`src/rtl/btn_event_ctrl_if.sv`:
```
// btn_event_ctrl_if: pin/event bundle between a button-event controller and its user.
//   btn, en_mask, repeat_en    : driven by master (raw pins, per-channel enable, auto-repeat enable)
//   held, ev_valid, ev_idx,
//   ev_repeat                  : driven by slave (debounced state and event strobe)
interface btn_event_ctrl_if #(parameter int N_BTN = 8);
   localparam int IDX_W = N_BTN > 1 ? $clog2(N_BTN) : 1;
   logic [N_BTN-1:0] btn;
   logic [N_BTN-1:0] en_mask;
   logic repeat_en;
   logic [N_BTN-1:0] held;
   logic ev_valid;
   logic [IDX_W-1:0] ev_idx;
   logic ev_repeat;
   modport master(output btn, en_mask, repeat_en, input held, ev_valid, ev_idx, ev_repeat);
   modport slave(input btn, en_mask, repeat_en, output held, ev_valid, ev_idx, ev_repeat);
endinterface

```
`src/rtl/btn_event_ctrl.sv`:
```
// btn_event_ctrl: debounced multi-button press events with lowest-index arbitration and auto-repeat.
//   clk : clock, all state on rising edge
//   rst : asynchronous active-high reset
//   bus : btn/en_mask/repeat_en in; held/ev_valid/ev_idx/ev_repeat out
module btn_event_ctrl #(
   parameter int N_BTN = 8,
   parameter int DEB_CYC = 120000,
   parameter int ACTIVE_LOW = 1,
   parameter int REPEAT_DELAY = 6000000,
   parameter int REPEAT_PERIOD = 1200000
) (
   input logic clk,
   input logic rst,
   btn_event_ctrl_if.slave bus
);
   localparam int IDX_W = N_BTN > 1 ? $clog2(N_BTN) : 1;
   localparam int DW = DEB_CYC > 1 ? $clog2(DEB_CYC) : 1;
   localparam int RMAX = (REPEAT_DELAY > REPEAT_PERIOD ? REPEAT_DELAY : REPEAT_PERIOD) - 1;
   localparam int RW = RMAX > 0 ? $clog2(RMAX + 1) : 1;
   // Synchronizers reset to the released pin level so reset release looks like "no change".
   localparam logic [N_BTN-1:0] REL = {N_BTN{ACTIVE_LOW != 0}};
   typedef enum logic [1:0] {IDLE, DELAY, REPEAT} state_t;
   state_t state, state_nxt;
   logic [N_BTN-1:0] s1, s2, lvl, held, held_d, pend, pend_nxt;
   logic [DW-1:0] dcnt [N_BTN];
   logic [IDX_W-1:0] owner, owner_nxt, sel_idx, ev_idx;
   logic [RW-1:0] rcnt, rcnt_nxt;
   logic req, req_nxt, rep_req, drop, sel_fresh, sel_rep, ev_valid, ev_repeat;

   assign lvl = (ACTIVE_LOW != 0) ? ~s2 : s2;
   assign bus.held = held;
   assign bus.ev_valid = ev_valid;
   assign bus.ev_idx = ev_idx;
   assign bus.ev_repeat = ev_repeat;

   always_ff @(posedge clk or posedge rst)
      if (rst) begin
         s1 <= REL;
         s2 <= REL;
         held <= '0;
         held_d <= '0;
         for (int i = 0; i < N_BTN; i++) dcnt[i] <= '0;
      end else begin
         s1 <= bus.btn;
         s2 <= s1;
         held_d <= held;
         for (int i = 0; i < N_BTN; i++)
            if (lvl[i] == held[i]) dcnt[i] <= '0;
            else if (dcnt[i] == DW'(DEB_CYC - 1)) begin
               dcnt[i] <= '0;
               held[i] <= ~held[i];
            end else dcnt[i] <= dcnt[i] + 1'b1;
      end

   always_comb begin
      sel_idx = owner;
      for (int i = N_BTN - 1; i >= 0; i--) if (pend[i]) sel_idx = IDX_W'(i);
      sel_fresh = |pend;
      drop = state != IDLE && (!held[owner] || !bus.en_mask[owner] || !bus.repeat_en);
      // An unserved request persists in req; a fresh terminal count merges into it.
      rep_req = !drop && (req || (state == DELAY && rcnt == RW'(REPEAT_DELAY - 1))
                || (state == REPEAT && rcnt == RW'(REPEAT_PERIOD - 1)));
      sel_rep = !sel_fresh && rep_req;
      // Clear the served bit before merging new presses so a press is never lost.
      pend_nxt = ((pend & ~(sel_fresh ? (N_BTN'(1) << sel_idx) : '0)) | (held & ~held_d)) & bus.en_mask;
      state_nxt = state;
      owner_nxt = owner;
      rcnt_nxt = rcnt;
      req_nxt = rep_req && !sel_rep;
      if (sel_fresh && bus.repeat_en) begin
         state_nxt = DELAY;
         owner_nxt = sel_idx;
         rcnt_nxt = '0;
         req_nxt = 1'b0;
      end else if (drop) begin
         state_nxt = IDLE;
         rcnt_nxt = '0;
      end else if (state == DELAY) begin
         state_nxt = rcnt == RW'(REPEAT_DELAY - 1) ? REPEAT : DELAY;
         rcnt_nxt = rcnt == RW'(REPEAT_DELAY - 1) ? '0 : rcnt + 1'b1;
      end else if (state == REPEAT)
         rcnt_nxt = rcnt == RW'(REPEAT_PERIOD - 1) ? '0 : rcnt + 1'b1;
   end

   always_ff @(posedge clk or posedge rst)
      if (rst) begin
         pend <= '0;
         state <= IDLE;
         owner <= '0;
         rcnt <= '0;
         req <= 1'b0;
         ev_valid <= 1'b0;
         ev_idx <= '0;
         ev_repeat <= 1'b0;
      end else begin
         pend <= pend_nxt;
         state <= state_nxt;
         owner <= owner_nxt;
         rcnt <= rcnt_nxt;
         req <= req_nxt;
         ev_valid <= sel_fresh || sel_rep;
         if (sel_fresh || sel_rep) begin
            ev_idx <= sel_idx;
            ev_repeat <= sel_rep;
         end
      end
endmodule

```
`src/flat_wrapper.sv`:
```
// flat-port wrapper written by rule: the top's interface ports become plain ports
module btn_event_ctrl_flat 
#(
   parameter int N_BTN = 8,
   parameter int DEB_CYC = 120000,
   parameter int ACTIVE_LOW = 1,
   parameter int REPEAT_DELAY = 6000000,
   parameter int REPEAT_PERIOD = 1200000
)
  (clk, rst, bus_btn, bus_en_mask, bus_repeat_en, bus_held, bus_ev_valid, bus_ev_idx, bus_ev_repeat);
  btn_event_ctrl_if #(.N_BTN(N_BTN)) bus_i ();
  input logic clk;
  input logic rst;
  input wire logic [$bits(bus_i.btn)-1:0] bus_btn;
  input wire logic [$bits(bus_i.en_mask)-1:0] bus_en_mask;
  input wire logic [$bits(bus_i.repeat_en)-1:0] bus_repeat_en;
  output wire logic [$bits(bus_i.held)-1:0] bus_held;
  output wire logic [$bits(bus_i.ev_valid)-1:0] bus_ev_valid;
  output wire logic [$bits(bus_i.ev_idx)-1:0] bus_ev_idx;
  output wire logic [$bits(bus_i.ev_repeat)-1:0] bus_ev_repeat;
  assign bus_i.btn = bus_btn;
  assign bus_i.en_mask = bus_en_mask;
  assign bus_i.repeat_en = bus_repeat_en;
  assign bus_held = bus_i.held;
  assign bus_ev_valid = bus_i.ev_valid;
  assign bus_ev_idx = bus_i.ev_idx;
  assign bus_ev_repeat = bus_i.ev_repeat;
  btn_event_ctrl #(.N_BTN(N_BTN), .DEB_CYC(DEB_CYC), .ACTIVE_LOW(ACTIVE_LOW), .REPEAT_DELAY(REPEAT_DELAY), .REPEAT_PERIOD(REPEAT_PERIOD)) u_core (.clk(clk), .rst(rst), .bus(bus_i));
endmodule
```
`config.mk`:
```
export PLATFORM = asap7
export DESIGN_NAME = btn_event_ctrl_flat
export DESIGN_NICKNAME = d
export VERILOG_FILES = /design/src/rtl/btn_event_ctrl_if.sv /design/src/rtl/btn_event_ctrl.sv /design/src/flat_wrapper.sv
export SDC_FILE = /design/constraint.sdc
export NUM_CORES = 1
export LEC_CHECK = 0
export BUFFER_PORTS_ARGS = -buffer_cell BUFx2_ASAP7_75t_R
export CAP_MARGIN = 20
export CORE_MARGIN = 1
export CORE_UTILIZATION = 55
export CORNER = WC
export DETAILED_ROUTE_END_ITERATION = 8
export GPL_TIMING_DRIVEN = 0
export PLACE_DENSITY = 0.74
export SLEW_MARGIN = 40
export SYNTH_ARGS = -nofsm -noshare
export SYNTH_HDL_FRONTEND = slang
export SYNTH_SLANG_ARGS = --single-unit
export TNS_END_PERCENT = 30
```
`constraint.sdc`:
```
# times in ps, capacitances in fF
create_clock -name clk -period 3260 [get_ports clk]
set_clock_uncertainty 20 [all_clocks]
set_input_delay 326 -clock clk [delete_from_list [all_inputs] [get_ports clk]]
set_output_delay 326 -clock clk [all_outputs]
set_load 0.5 [all_outputs]
```
Word-level counts from Yosys, hierarchy flattened --
Cells that the tools add are included.
Storage, ports and cells: register bits after elaboration 210, input bits 19
Cells by class: $add $sub $neg 9, magnitude comparators 1, equality and inequality tests 20, shift-type cells 1, muxes and demuxes 40, bitwise logic cells 23, reductions and logical operators 30
Operators by type and width (number):
- $mux W17 | 16
- $mux W23 | 6
- $add A17 B1 Y17 const B | 8
- $eq A17 B17 Y1 const B | 8
- $and A8 B8 Y8 | 3
- $mux W3 | 8
- $not A8 Y8 | 3
- $add A23 B1 Y23 const B | 1
- $eq A23 B21 Y1 const B | 1
- $eq A23 B23 Y1 const B | 1
- $not A1 Y1 | 16
- $reduce_and A2 Y1 | 8
- $eq A1 B1 Y1 | 8
- $mux W2 | 4
- $mux W8 | 1
- $or A8 B8 Y8 | 1
- $reduce_or A8 Y1 | 1
- $shl A1 B3 Y8 const A | 1
- $logic_and A1 B1 Y1 | 7
- $bmux W1 S3 | 2
- $logic_not A1 Y1 | 6
- $logic_or A1 B1 Y1 | 5
- $lt A3 B4 Y1 const B | 1
- $reduce_bool A4 Y1 | 1
- other kinds (5) | 7

Depth between registers and ports, before layout --
Gate-level depths: netlist of the first run.
word-level depth 14, gate-level depth with buffers 10, gate-level depth less buffers 7

Worst setup path after synthesis of the first run --
Ideal clock, no wire load.
path kind input to register, start input bus_en_mask[4], end register u_core.ev_idx[2], in the netlist u_core.bus.ev_idx[2], setup time 33.3 ps, arrival 653.3 ps, path slack 2553.5 ps, cell stages on the path 8, cell sequence AO32x1 AO32x1 AO221x1 AO32x1 BUFx2 NAND3x1 OA211x2 BUFx2
On the way: longest elaborated chain between the ends 10
Ends and longest elaborated chain:
- from (decl) | line flat_wrapper.sv:15 | input wire logic [$bits(bus_i.en_mask)-1:0] bus_en_mask;
- $bmux W1 S3 | line btn_event_ctrl.sv:59 | drop = state != IDLE && (!held[owner] || !bus.en_mask[owner] || !bus.repeat_en);
- $mux W1 (implied by the code) | line btn_event_ctrl.sv:59
- $logic_not A1 Y1 | line btn_event_ctrl.sv:59
- $logic_or A1 B1 Y1 (2 in series) | line btn_event_ctrl.sv:59
- $logic_and A1 B1 Y1 | line btn_event_ctrl.sv:59
- $logic_not A1 Y1 | line btn_event_ctrl.sv:61 | rep_req = !drop && (req || (state == DELAY && rcnt == RW'(REPEAT_DELAY - 1))
- $logic_and A1 B1 Y1 | line btn_event_ctrl.sv:61
- $logic_and A1 B1 Y1 | line btn_event_ctrl.sv:63 | sel_rep = !sel_fresh && rep_req;
- $logic_or A1 B1 Y1 | line btn_event_ctrl.sv:102 | if (sel_fresh || sel_rep) begin
- to (signal assigned) | line btn_event_ctrl.sv:103 | ev_idx <= sel_idx;
- to (decl) | line btn_event_ctrl.sv:26 | logic [IDX_W-1:0] owner, owner_nxt, sel_idx, ev_idx;
No other way between the ends. The select of a mux whose other input is x is not followed. A chain may end at the register's enable or synchronous reset.

Worst setup path after layout of the first run --
start register u_core.rcnt[1], end register u_core.rcnt[22]
On the way: longest elaborated chain between the ends 6
Ends and longest elaborated chain:
- from (decl) | line btn_event_ctrl.sv:27 | logic [RW-1:0] rcnt, rcnt_nxt;
- from (signal assigned) | line btn_event_ctrl.sv:99 | rcnt <= rcnt_nxt;
- $add A23 B1 Y23 / $eq A23 B21 Y1 (equally long branches) | line btn_event_ctrl.sv:80, btn_event_ctrl.sv:82
- $mux W23 | line btn_event_ctrl.sv:82 | rcnt_nxt = rcnt == RW'(REPEAT_PERIOD - 1) ? '0 : rcnt + 1'b1;
- $mux W23 | line btn_event_ctrl.sv:81 | end else if (state == REPEAT)
- $mux W23 * | line btn_event_ctrl.sv:78 | end else if (state == DELAY) begin
- $mux W23 * | line btn_event_ctrl.sv:75 | end else if (drop) begin
- $mux W23 * | line btn_event_ctrl.sv:70 | if (sel_fresh && bus.repeat_en) begin
Every way passes the cells marked *; elsewhere a longest branch is shown, timed or not. The select of a mux whose other input is x is not followed.

==> results of run 1 <==
==> sequential cells by signal, summed over array words and instances, names as in the netlist, 2 cells and up <==
register           count
u_core.held_d          8
u_core.bus.ev_idx      3
u_core.pend            8
u_core.state           2
u_core.dcnt          136
u_core.s2              8
u_core.bus.held        8
u_core.s1              8
u_core.rcnt           23
u_core.owner           3
==> final timing paths <==
check	from	to	slack (ps)
hold reg to reg	u_core.s1[6]	u_core.s2[6]	42
max in group asynchronous	rst	u_core.dcnt[52]	2823
min in group asynchronous	rst	u_core.dcnt[124]	177
setup reg to reg	u_core.rcnt[1]	u_core.rcnt[22]	2554
hold / removal	u_core.s1[6]	u_core.s2[6]	42
setup / recovery	u_core.rcnt[1]	u_core.rcnt[22]	2554
==> logic make-up after synthesis <==
family / count (synthesis) / synth area share [%]
xor gates and xnor gates: 32 / 3.50
and+or+nand+nor: 478 / 29.6
DFF: 210 / 54.1
other: 1 / 0.0298
buffers and inverters: 128 / 4.40
AOI/OAI and AO/OA: 115 / 8.35
==> routing by layer <==
| layer | GRT usage (%) | vias to the layer above | wire length, µm |
|---|---|---|---|
| M7 | 0 | - | 0 |
| M6 | 0 | 0 | 0 |
| M5 | 1.46 | 0 | 56 |
| M4 | 1.92 | 53 | 187 |
| M3 | 17.2 | 443 | 1190 |
| M2 | 21.0 | 5408 | 929 |
| M1 | - | 3624 | - |
==> Yosys cell counts <==
| master | n |
|---|---|
| NAND3x1 | 1 |
| AND5x1 | 4 |
| OA211x2 | 9 |
| OR3x1 | 56 |
| AND2x2 | 54 |
| OR2x2 | 49 |
| OAI21x1 | 20 |
| AO33x2 | 1 |
| NOR2x1 | 11 |
| BUFx2 | 27 |
| OR5x1 | 19 |
| XNOR2x2 | 12 |
| OAI22x1 | 1 |
| TIEHIx1 | 1 |
| AO32x1 | 5 |
| INVx1 | 99 |
| AND4x1 | 18 |
| OR5x2 | 3 |
| XOR2x2 | 19 |
| OR4x1 | 31 |
| AOI21x1 | 13 |
| NOR3x1 | 1 |
| AO221x1 | 1 |
| XNOR2x1 | 1 |
| BUFx3 | 2 |
| NAND2x1 | 106 |
| DFFASRHQNx1 | 210 |
| AO21x1 | 21 |
| OA21x2 | 43 |
| AND3x1 | 125 |
| AO22x1 | 1 |
==> worst max-delay path, stage by stage, from the launching register on <==
cell and delay [ps]:
DFFASRHQNx1 115, OR5x2 112, OR5x2 99, OR5x2 104
OR4x1 79, OR3x1 59, XNOR2x1 35, AO32x1 47
BUFx3 28
==> area by class of cell <==
type / instances / area (µm²)
plain buffers: 29 / 2.14
flip-flops and latches: 210 / 79.6
clock buffers: 45 / 7.13
inverters: 99 / 4.37
clock inverters: 1 / 0.0729
multi-input cells: 625 / 60.9
fillers: 1422 / 92.5
well taps: 120 / 3.50
repair buffers: 41 / 4.83
tie cells: 210 / 9.19
==> report_power, final <==
group / switching (W) / total [W] / internal (W)
sequential: 0.000000866 / 0.0000367 / 0.0000355
clock: 0.0000204 / 0.0000530 / 0.0000325
combinational: 0.00000376 / 0.00000729 / 0.00000231
==> per-stage QoR <==
step	util [%]	hold slack, ps	total power (W)
6_report	65.0	41.8	0.0000971
5_1_grt	65.0	46.3	0.000100
4_1_cts	65.0	43.0	0.0000978
3_5_place_dp	62.3	48.6	0.0000448
3_3_place_gp	61.3	47.7	0.0000440
2_1_floorplan	-	47.2	0.0000431
==> insert_results.sql, run 1 <==
INSERT INTO impl_metrics (metric_group, metric, value, unit) VALUES
('synth', 'synthDistinctLibCells', '31', ''),
('placed_design', 'post-dp-hpwl', '1690', 'µm'),
('sta', 'final-hold-violation-count', '0', ''),
('die', 'die_y', '18.3', 'µm'),
('synth', 'synth_seq_area_share', '54.1', '%'),
('detailed_routing', 'pre_repair_dr_iteration_count', '4', ''),
('synth', 'synth_seq_cells', '210', ''),
('sta', 'timing.final.setup_violations', '0', ''),
('cells_and_area', 'antenna-diode-count', '0', ''),
('grt', 'largest_net_degree_at_the_start_of_global_routing', '25', ''),
('synth', 'netlist_area', '147', 'µm²'),
('clock_tree', 'clock_sink_count', '210', ''),
('grt', 'first_global_vias', '8720', ''),
('synth', 'post_synth.cell_area_avg', '0.153', 'µm²'),
('clock_tree', 'clock_path_buffers', '3', ''),
('worst_setup_path', 'critPathRequiredTime', '3373', 'ps'),
('min_path', 'instance_count_along_the_most_critical_hold_path', '1', ''),
('min_path', 'hold_path.class', 'reg -> reg', ''),
('cells_and_area', 'share_of_final_layout_standard_cells_stronger_than_drive_strength_1', '24.4', '%'),
('cells_and_area', 'layout.cells.most_common_list', '210 x DFFASRHQNx1, 210 x TIEHIx1, 125 x AND3x1, 106 x NAND2x1, 98 x INVx1', ''),
('die', 'initial_utilization', '55.7', '%'),
('placed_design', 'port-buffer-count', '31', ''),
('detailed_routing', 'route.antenna.remaining_nets', '0', ''),
('sta', 'layout_worst_path_cycle_share', '21.7', '%'),
('sta', 'worst-slew-pin-transition', '102', 'ps'),
('sta', 'layout_setup_ws', '2554', 'ps'),
('clock_tree', 'cts_made_buffers', '26', ''),
('cells_and_area', 'design_area', '172', 'µm²'),
('die', 'floorplan.core_area', '264', 'µm²'),
('cells_and_area', 'stdcell_count', '1380', ''),
('detailed_routing', 'vias', '9528', ''),
('pwr', 'cellLeakagePower', '1750', 'nW'),
('detailed_routing', 'dr_drc_count', '0', ''),
('detailed_routing', 'drt_iter0_markers', '220', ''),
('status', 'status', 'finished clean', ''),
('synth', 'synth.top_cell.area_share', '54.1', '%'),
('synth', 'yosys.area.top_type', 'DFFASRHQNx1', ''),
('detailed_routing', 'post_drt_wl_per_cell', '1.71', 'µm'),
('clock_tree', 'deepest_level_of_the_cts_h_tree', '1', ''),
('clock_tree', 'holdBufCountCts', '0', ''),
('pwr', 'power_density', '565', 'nW/µm²'),
('clock_tree', 'root_buffer_cell', 'BUFx4', ''),
('job', 'cap_viol_max_count', '0', ''),
('placed_design', 'placed_area', '165', 'µm²'),
('sta', 'tightest_slew_margin_relative_to_the_limit', '68.2', '%'),
('worst_setup_path', 'ff2ff_path_depth', '8', ''),
('die', 'design.die.area', '337', 'µm²'),
('synth', 'synth_cells', '964', ''),
('worst_setup_path', 'critical_path_class', 'reg -> reg', ''),
('grt', 'grt.overflow.total', '0', ''),
('worst_setup_path', 'crit_fanout', '6', ''),
('die', 'row_count', '60', ''),
('clock_tree', 'cts_tree', 'built', ''),
('sta', 'max_freq', '1420', 'MHz'),
('clock_tree', 'cts_resized', '0', ''),
('synth', 'netlist_top_cells_area', 'DFFASRHQNx1 54%, AND3x1 7.4%, NAND2x1 6.3%', ''),
('sta', 'grt_setup_unrepaired', 'false', ''),
('placed_design', 'numPlacedInstances', '1334', ''),
('worst_setup_path', 'end_kind', 'flop', ''),
('worst_setup_path', 'cp-start-kind', 'flop', ''),
('detailed_routing', 'routed_wirelength', '2360', 'µm'),
('cells_and_area', 'area_delta_synth_final', '16.8', '%'),
('die', 'die_x', '18.3', 'µm'),
('pwr', 'vdd_ir_drop_max', '346', 'µV'),
('worst_setup_path', 'worst-endpoint-arrival', '819', 'ps'),
('sta', 'final.setup.tns', '0', 'ps'),
('clock_tree', 'postCtsSetupRepairBufs', '0', ''),
('placed_design', 'dpl_ws', '2503', 'ps'),
('grt', 'grt_first_pass_wirelength', '3980', 'µm'),
('sta', 'slew_viol_final', '0', ''),
('cells_and_area', 'finish.net_count', '1261', ''),
('clock_tree', 'clock_latency_on_the_worst_skew_pair', '145', 'ps'),
('sta', 'finalWorstPathRequiredPeriod', '706', 'ps'),
('placed_design', 'gp_congestion', '0.557', ''),
('synth', 'ys.warnings.count', '1', ''),
('grt', 'grt.total_usage', '8.44', '%'),
('detailed_routing', 'detail_route.vias_per_cell', '6.90', ''),
('clock_tree', 'worst_setup_hold_path_clk_slew', '22', 'ps'),
('die', 'number_of_placed_i_o_pins', '32', '');
(Power assumes the default switching activity.)
==> run 2, diff against run 1 <==
- clock period: 3260 -> 670 ps (I/O delays scaled with it)
==> run 2 against run 1 <==
  * Register-to-register slack lost 2500 ps
  * Power grew to 4.6 times the previous value
  * Clock-buffer cell count shrank 2
  * Maximum frequency grew 8.1%
  * Design area grew 2.4%
  * Highest routed layer unchanged
==> insert_results.sql, run 2 (synthesized netlist as in run 1, its figures left out) <==
INSERT INTO impl_metrics (metric_group, metric, value, unit) VALUES
('grt', 'grt_first_pass_wirelength', '4090', 'µm'),
('worst_setup_path', 'worstSetupEndpoint', 'u_core.dcnt[84]', ''),
('detailed_routing', 'post_drt_wl_per_cell', '1.66', 'µm'),
('pwr', 'cellLeakagePower', '1800', 'nW'),
('worst_setup_path', 'worst-path-buf-inv', '0', ''),
('detailed_routing', 'dr_drc_count', '0', ''),
('die', 'design.die.area', '337', 'µm²'),
('clock_tree', 'cts_tree', 'built', ''),
('worst_setup_path', 'rrSetupSlack', '17', 'ps'),
('grt', 'first_global_vias', '8964', ''),
('worst_setup_path', 'timing.rr.end', 'u_core.dcnt[84]', ''),
('cells_and_area', 'share_of_final_layout_standard_cells_stronger_than_drive_strength_1', '28.5', '%'),
('sta', 'layout_worst_path_cycle_share', '97.5', '%'),
('worst_setup_path', 'worst-endpoint-arrival', '749', 'ps'),
('worst_setup_path', 'cp-start-kind', 'flop', ''),
('worst_setup_path', 'cpMaxStageDelayCell', 'DFFASRHQNx1', ''),
('sta', 'finalWorstPathRequiredPeriod', '653', 'ps'),
('placed_design', 'numPlacedInstances', '1327', ''),
('clock_tree', 'deepest_level_of_the_cts_h_tree', '1', ''),
('detailed_routing', 'detail_route.vias_per_cell', '6.79', ''),
('die', 'initial_utilization', '55.7', '%'),
('die', 'floorplan.core_area', '264', 'µm²'),
('clock_tree', 'clock_sink_count', '210', ''),
('cells_and_area', 'reg_top3', 'u_core.dcnt: 136 flops, u_core.rcnt: 23 flops', ''),
('worst_setup_path', 'critical_path_depth', '7', ''),
('grt', 'largest_net_degree_at_the_start_of_global_routing', '59', ''),
('sta', 'worst-slew-pin-transition', '109', 'ps'),
('worst_setup_path', 'crit_fanout', '5', ''),
('worst_setup_path', 'ff2ff_path_depth', '7', ''),
('detailed_routing', 'dr_wl_m4', '209', 'µm'),
('cells_and_area', 'utilization', '66.5', '%'),
('sta', 'layout_setup_ws', '16.8', 'ps'),
('pwr', 'report.power.total', '0.000450', 'W'),
('grt', 'grt.total_usage', '8.68', '%'),
('sta', 'max_freq', '1530', 'MHz'),
('die', 'number_of_placed_i_o_pins', '32', ''),
('worst_setup_path', 'critical_path_class', 'reg -> reg', ''),
('min_path', 'hold_path.class', 'in -> reg', ''),
('pwr', 'vdd_ir_drop_max', '2440', 'µV'),
('sta', 'slew_viol_final', '0', ''),
('cells_and_area', 'antenna-diode-count', '0', ''),
('worst_setup_path', 'worstPathCellList', 'OR5x1 -> OR3x1 -> OR4x1 -> OR4x1 -> OR4x1 -> XOR2x2 -> AND2x2', ''),
('clock_tree', 'clock_path_buffers', '3', ''),
('detailed_routing', 'drt_iter0_markers', '213', ''),
('sta', 'tightest_slew_margin_relative_to_the_limit', '65.8', '%'),
('detailed_routing', 'vias', '9854', ''),
('cells_and_area', 'flip_flop_count_of_the_largest_register_all_copies_and_words_added', '136', ''),
('clock_tree', 'worst_setup_hold_path_clk_slew', '24', 'ps'),
('detailed_routing', 'routed_wirelength', '2420', 'µm'),
('worst_setup_path', 'worst_path_dominant_cell_family', 'simple AND/OR/NAND/NOR gates', ''),
('sta', 'timing.final.setup_violations', '0', ''),
('detailed_routing', 'route.antenna.remaining_nets', '0', ''),
('worst_setup_path', 'worst_r2r_startpoint', 'u_core.dcnt[68]', ''),
('detailed_routing', 'highest-signal-layer', 'M5', ''),
('cells_and_area', 'design_area', '176', 'µm²'),
('placed_design', 'dpl_ws', '-23.8', 'ps'),
('die', 'row_count', '60', ''),
('clock_tree', 'root_buffer_cell', 'BUFx4', ''),
('placed_design', 'port-buffer-count', '31', ''),
('detailed_routing', 'detailroute.wirelength.m3', '1220', 'µm'),
('placed_design', 'post-dp-hpwl', '1630', 'µm'),
('status', 'status', 'finished clean', ''),
('worst_setup_path', 'crit_top_cell', 'OR4x1', ''),
('die', 'die_y', '18.3', 'µm'),
('worst_setup_path', 'critPathRequiredTime', '766', 'ps'),
('job', 'cap_viol_max_count', '0', ''),
('worst_setup_path', 'timing.critical_path.slowest_cell_delay', '116', 'ps'),
('worst_setup_path', 'setup.worst_path.start', 'u_core.dcnt[68]', ''),
('sta', 'final-hold-violation-count', '0', ''),
('clock_tree', 'cts_made_buffers', '27', ''),
('clock_tree', 'clock_latency_on_the_worst_skew_pair', '148', 'ps'),
('detailed_routing', 'route.layer.m2.wl', '930', 'µm'),
('placed_design', 'gp_congestion', '0.545', ''),
('grt', 'grt.overflow.total', '0', ''),
('detailed_routing', 'pre_repair_dr_iteration_count', '4', ''),
('cells_and_area', 'largest_register', 'u_core.dcnt', ''),
('die', 'die_x', '18.3', 'µm'),
('worst_setup_path', 'end_kind', 'flop', ''),
('pwr', 'power_density', '2560', 'nW/µm²'),
('placed_design', 'placed_area', '163', 'µm²'),
('cells_and_area', 'stdcell_count', '1452', ''),
('cells_and_area', 'finish.net_count', '1335', ''),
('cells_and_area', 'area_delta_synth_final', '19.6', '%'),
('cells_and_area', 'layout.cells.most_common_list', '210 x DFFASRHQNx1, 210 x TIEHIx1, 148 x BUFx2, 125 x AND3x1, 106 x NAND2x1', '');
==> run 2: changes by cell type in the layout (fill, tap and decap cells not counted), moves of 2 or more <==
| cell | previous run | this run |
|---|---|---|
| BUFx24 | 1 | 3 |
| BUFx12f | 6 | 0 |
| BUFx2 | 66 | 148 |
| BUFx12 | 2 | 0 |
| BUFx8 | 32 | 26 |
==> run 2: cell type report <==
| class | instances | area, µm² |
|---|---|---|
| flip-flops and latches | 210 | 79.6 |
| plain buffers | 29 | 2.14 |
| clock buffers | 43 | 6.27 |
| clock inverters | 2 | 0.219 |
| inverters | 99 | 4.48 |
| repair buffers | 114 | 9.48 |
| fillers | 1360 | 88.4 |
| tie cells | 210 | 9.19 |
| well taps | 120 | 3.50 |
| multi-input cells | 625 | 60.9 |
==> run 2: worst min path at each step <==
stage                   start               to  slack [ps]  depth (start not counted)
3_5_place_dp     u_core.s1[7]     u_core.s2[7]          48                          1
4_1_cts            bus_btn[1]     u_core.s1[1]         0.8                          5
5_1_grt        bus_en_mask[2]   u_core.pend[2]           3                          5
3_3_place_gp     u_core.s1[2]     u_core.s2[2]          48                          1
2_1_floorplan      bus_btn[0]     u_core.s1[0]          28                          0
6_report        bus_repeat_en  u_core.owner[0]          10                          4
==> run 2: what timing repair did <==
item,in CTS,in global routing
pin swaps,1,1
hold endpoints to repair,116,8
endpoints found under the setup margin,1,1
hold buffers,64,8
setup buffers,6,2
==> run 2: routing by layer <==
metal | track usage [%] | vias up
M1 | - | 3769
M2 | 21.5 | 5572
M3 | 17.8 | 462
M4 | 1.88 | 51
M5 | 1.53 | 0
M6 | 0 | 0
M7 | 0 | -
==> run 2: power by group <==
| part | switching [W] | internal (W) |
|---|---|---|
| Clock | 0.000101 | 0.000137 |
| Sequential | 0.00000417 | 0.000173 |
| Combinational | 0.0000193 | 0.0000138 |
| Total | 0.000125 | 0.000324 |
==> run 2: stage by stage <==
step                hold slack, ps  TNS, ps
floorplan                     28.1   -0.104
CTS                          0.751        0
global placement              47.7     -147
detailed placement            47.8    -23.8
global route                  2.83    -2.04
finish                        10.3        0
==> run 2: tightest hold or removal path, cell delays in order <==
cell    delay [ps]
BUFx2           25
BUFx2           33
AND2x2          41
AO21x1          34
==> run 3, diff against run 2 <==
- CELL_PAD_IN_SITES_DETAIL_PLACEMENT: default -> 1
- CELL_PAD_IN_SITES_GLOBAL_PLACEMENT: default -> 1
- CORE_UTILIZATION: 55 -> 52
- PLACE_DENSITY: 0.74 -> default
- PLACE_DENSITY_LB_ADDON: default -> 0.1
- SKIP_CTS_REPAIR_TIMING: default -> 1
==> run 3 against run 2 <==
  * Clock power rose by 16%
  * Combinational power rose by 3%
  * Design area rose by 0.90%
  * Sequential share of layout area fell by 0.41 points
  * Critical path type unchanged
  * Worst setup slack got worse by 16 ps
  * Largest power group unchanged
  * Sequential power barely moved
==> insert_results.sql, run 3 (synthesized netlist as in run 1, its figures left out) <==
INSERT INTO impl_metrics (metric_group, metric, value, unit) VALUES
('detailed_routing', 'dr_drc_count', '0', ''),
('sta', 'slew_viol_final', '0', ''),
('placed_design', 'numPlacedInstances', '1330', ''),
('worst_setup_path', 'cp-start-kind', 'flop', ''),
('sta', 'tightest_slew_margin_relative_to_the_limit', '64.8', '%'),
('die', 'die_y', '18.8', 'µm'),
('pwr', 'switching_share', '26.5', '%'),
('pwr', 'p_int', '0.000358', 'W'),
('clock_tree', 'clock_latency_on_the_worst_skew_pair', '146', 'ps'),
('sta', 'layout_worst_path_cycle_share', '99.9', '%'),
('clock_tree', 'clock_sink_count', '210', ''),
('cells_and_area', 'finish.net_count', '1337', ''),
('grt', 'first_global_vias', '9018', ''),
('placed_design', 'dpl_ws', '-29.9', 'ps'),
('detailed_routing', 'pre_repair_dr_iteration_count', '4', ''),
('cells_and_area', 'antenna-diode-count', '0', ''),
('pwr', 'cellLeakagePower', '1840', 'nW'),
('placed_design', 'gp_congestion', '0.539', ''),
('detailed_routing', 'vias', '10131', ''),
('sta', 'timing.final.setup_violations', '0', ''),
('min_path', 'worst_hold_endpoint', 'u_core.pend[5]', ''),
('worst_setup_path', 'rrSetupSlack', '0.9', 'ps'),
('grt', 'grt_first_pass_wirelength', '4350', 'µm'),
('pwr', 'switch_pwr', '0.000130', 'W'),
('clock_tree', 'cts_tree', 'built', ''),
('die', 'row_count', '61', ''),
('cells_and_area', 'stdcell_count', '1459', ''),
('status', 'status', 'finished clean', ''),
('clock_tree', 'clock_path_buffers', '3', ''),
('worst_setup_path', 'critical_path_class', 'reg -> reg', ''),
('grt', 'largest_net_degree_at_the_start_of_global_routing', '54', ''),
('cells_and_area', 'flip_flop_count_of_the_largest_register_all_copies_and_words_added', '136', ''),
('die', 'initial_utilization', '53.3', '%'),
('worst_setup_path', 'crit_fanout', '4', ''),
('sta', 'max_freq', '1490', 'MHz'),
('die', 'floorplan.core_area', '276', 'µm²'),
('placed_design', 'port-buffer-count', '31', ''),
('job', 'cap_viol_max_count', '0', ''),
('cells_and_area', 'layout.cells.most_common_list', '210 x DFFASRHQNx1, 210 x TIEHIx1, 144 x BUFx2, 125 x AND3x1, 106 x NAND2x1', ''),
('worst_setup_path', 'worst_r2r_startpoint', 'u_core.rcnt[0]', ''),
('sta', 'worst-slew-pin-transition', '113', 'ps'),
('die', 'die_x', '18.8', 'µm'),
('min_path', 'hold_path.class', 'in -> reg', ''),
('detailed_routing', 'routed_wirelength', '2880', 'µm'),
('pwr', 'power_frac_seq', '36.2', '%'),
('die', 'number_of_placed_i_o_pins', '32', ''),
('clock_tree', 'deepest_level_of_the_cts_h_tree', '1', ''),
('clock_tree', 'root_buffer_cell', 'BUFx4', ''),
('detailed_routing', 'detail_route.vias_per_cell', '6.94', ''),
('placed_design', 'post-dp-hpwl', '1870', 'µm'),
('min_path', 'instance_count_along_the_most_critical_hold_path', '5', ''),
('pwr', 'power.share.clock', '56.5', '%'),
('detailed_routing', 'drt_iter0_markers', '266', ''),
('cells_and_area', 'area_delta_synth_final', '20.6', '%'),
('cells_and_area', 'utilization', '64.3', '%'),
('pwr', 'comb_power_share', '7.2', '%'),
('clock_tree', 'cts_made_buffers', '27', ''),
('worst_setup_path', 'timing.rr.end', 'u_core.rcnt[21]', ''),
('pwr', 'report.power.total', '0.000489', 'W'),
('min_path', 'beginning_of_the_worst_hold_path', 'bus_en_mask[5]', ''),
('sta', 'final.setup.tns', '0', 'ps'),
('detailed_routing', 'post_drt_wl_per_cell', '1.97', 'µm'),
('pwr', 'vdd_ir_drop_max', '1310', 'µV'),
('worst_setup_path', 'ff2ff_path_depth', '8', ''),
('worst_setup_path', 'end_kind', 'flop', ''),
('detailed_routing', 'route.antenna.remaining_nets', '0', ''),
('cells_and_area', 'share_of_final_layout_standard_cells_stronger_than_drive_strength_1', '28.8', '%'),
('cells_and_area', 'largest_register', 'u_core.dcnt', ''),
('die', 'design.die.area', '354', 'µm²'),
('worst_setup_path', 'setup.worst_path.start', 'u_core.rcnt[0]', ''),
('sta', 'finalWorstPathRequiredPeriod', '669', 'ps'),
('sta', 'layout_setup_ws', '0.902', 'ps'),
('pwr', 'power_density', '2760', 'nW/µm²'),
('grt', 'grt.total_usage', '8.90', '%'),
('clock_tree', 'worst_setup_hold_path_clk_slew', '23', 'ps'),
('sta', 'grt_setup_unrepaired', 'true', ''),
('grt', 'grt.overflow.total', '0', ''),
('worst_setup_path', 'worst-endpoint-arrival', '756', 'ps'),
('worst_setup_path', 'critPathRequiredTime', '756', 'ps'),
('cells_and_area', 'reg_top3', 'u_core.dcnt: 136 flops, u_core.rcnt: 23 flops', ''),
('sta', 'final-hold-violation-count', '0', '');
[run 3: cell type report]
cell class	instances	area, µm²
Tap cell	122	3.56
Fill cell	2014	98.3
Buffer	28	2.06
Timing Repair Buffer	117	9.84
Tie cell	210	9.19
Inverter	99	4.49
Sequential cell	210	79.6
Clock inverter	1	0.0729
Clock buffer	47	7.65
Multi-Input combinational cell	625	60.9
[run 3: metal layers]
layer | track usage (%) | vias to the layer above | wire (µm)
M3 | 18.5 | 445 | 1520
M5 | 1.57 | 0 | 52
M7 | 0 | - | 0
M1 | - | 3776 | -
M4 | 1.69 | 55 | 204
M6 | 0 | 0 | 0
M2 | 21.8 | 5855 | 1110
[run 3: per-stage QoR]
stage,instance area [µm²],hold WS [ps]
after floorplan,156,28.1
after global routing,177,0.837
final,177,10.7
after CTS,171,-103
after global placement,162,47.5
after detailed placement,164,48.6
[run 3: worst max-delay path, stage by stage, from the launching register on]
cell	delay (ps)
DFFASRHQNx1	106
OR5x2	103
OR5x2	99
OR5x2	98
OR4x1	73
BUFx3	39
INVx2	12
AND4x1	46
OA21x2	32
[run 3: how the worst max path moves through the flow]
stage	slack [ps]	end
finish	0.9	u_core.rcnt[21]
global route	-8	u_core.rcnt[21]
CTS	-33	u_core.rcnt[22]
detailed placement	-30	u_core.rcnt[22]
global placement	-27	u_core.rcnt[22]
floorplan	-0.1	u_core.rcnt[22]
[run 3: power groups by stage]
stage / clock [W] / combinational [W] / sequential, W
6_report: 0.000277 / 0.0000353 / 0.000177
3_5_place_dp: 0 / 0.0000295 / 0.000181
3_3_place_gp: 0 / 0.0000267 / 0.000181
5_1_grt: 0.000289 / 0.0000377 / 0.000177
2_1_floorplan: 0 / 0.0000228 / 0.000181
4_1_cts: 0.000278 / 0.0000296 / 0.000177
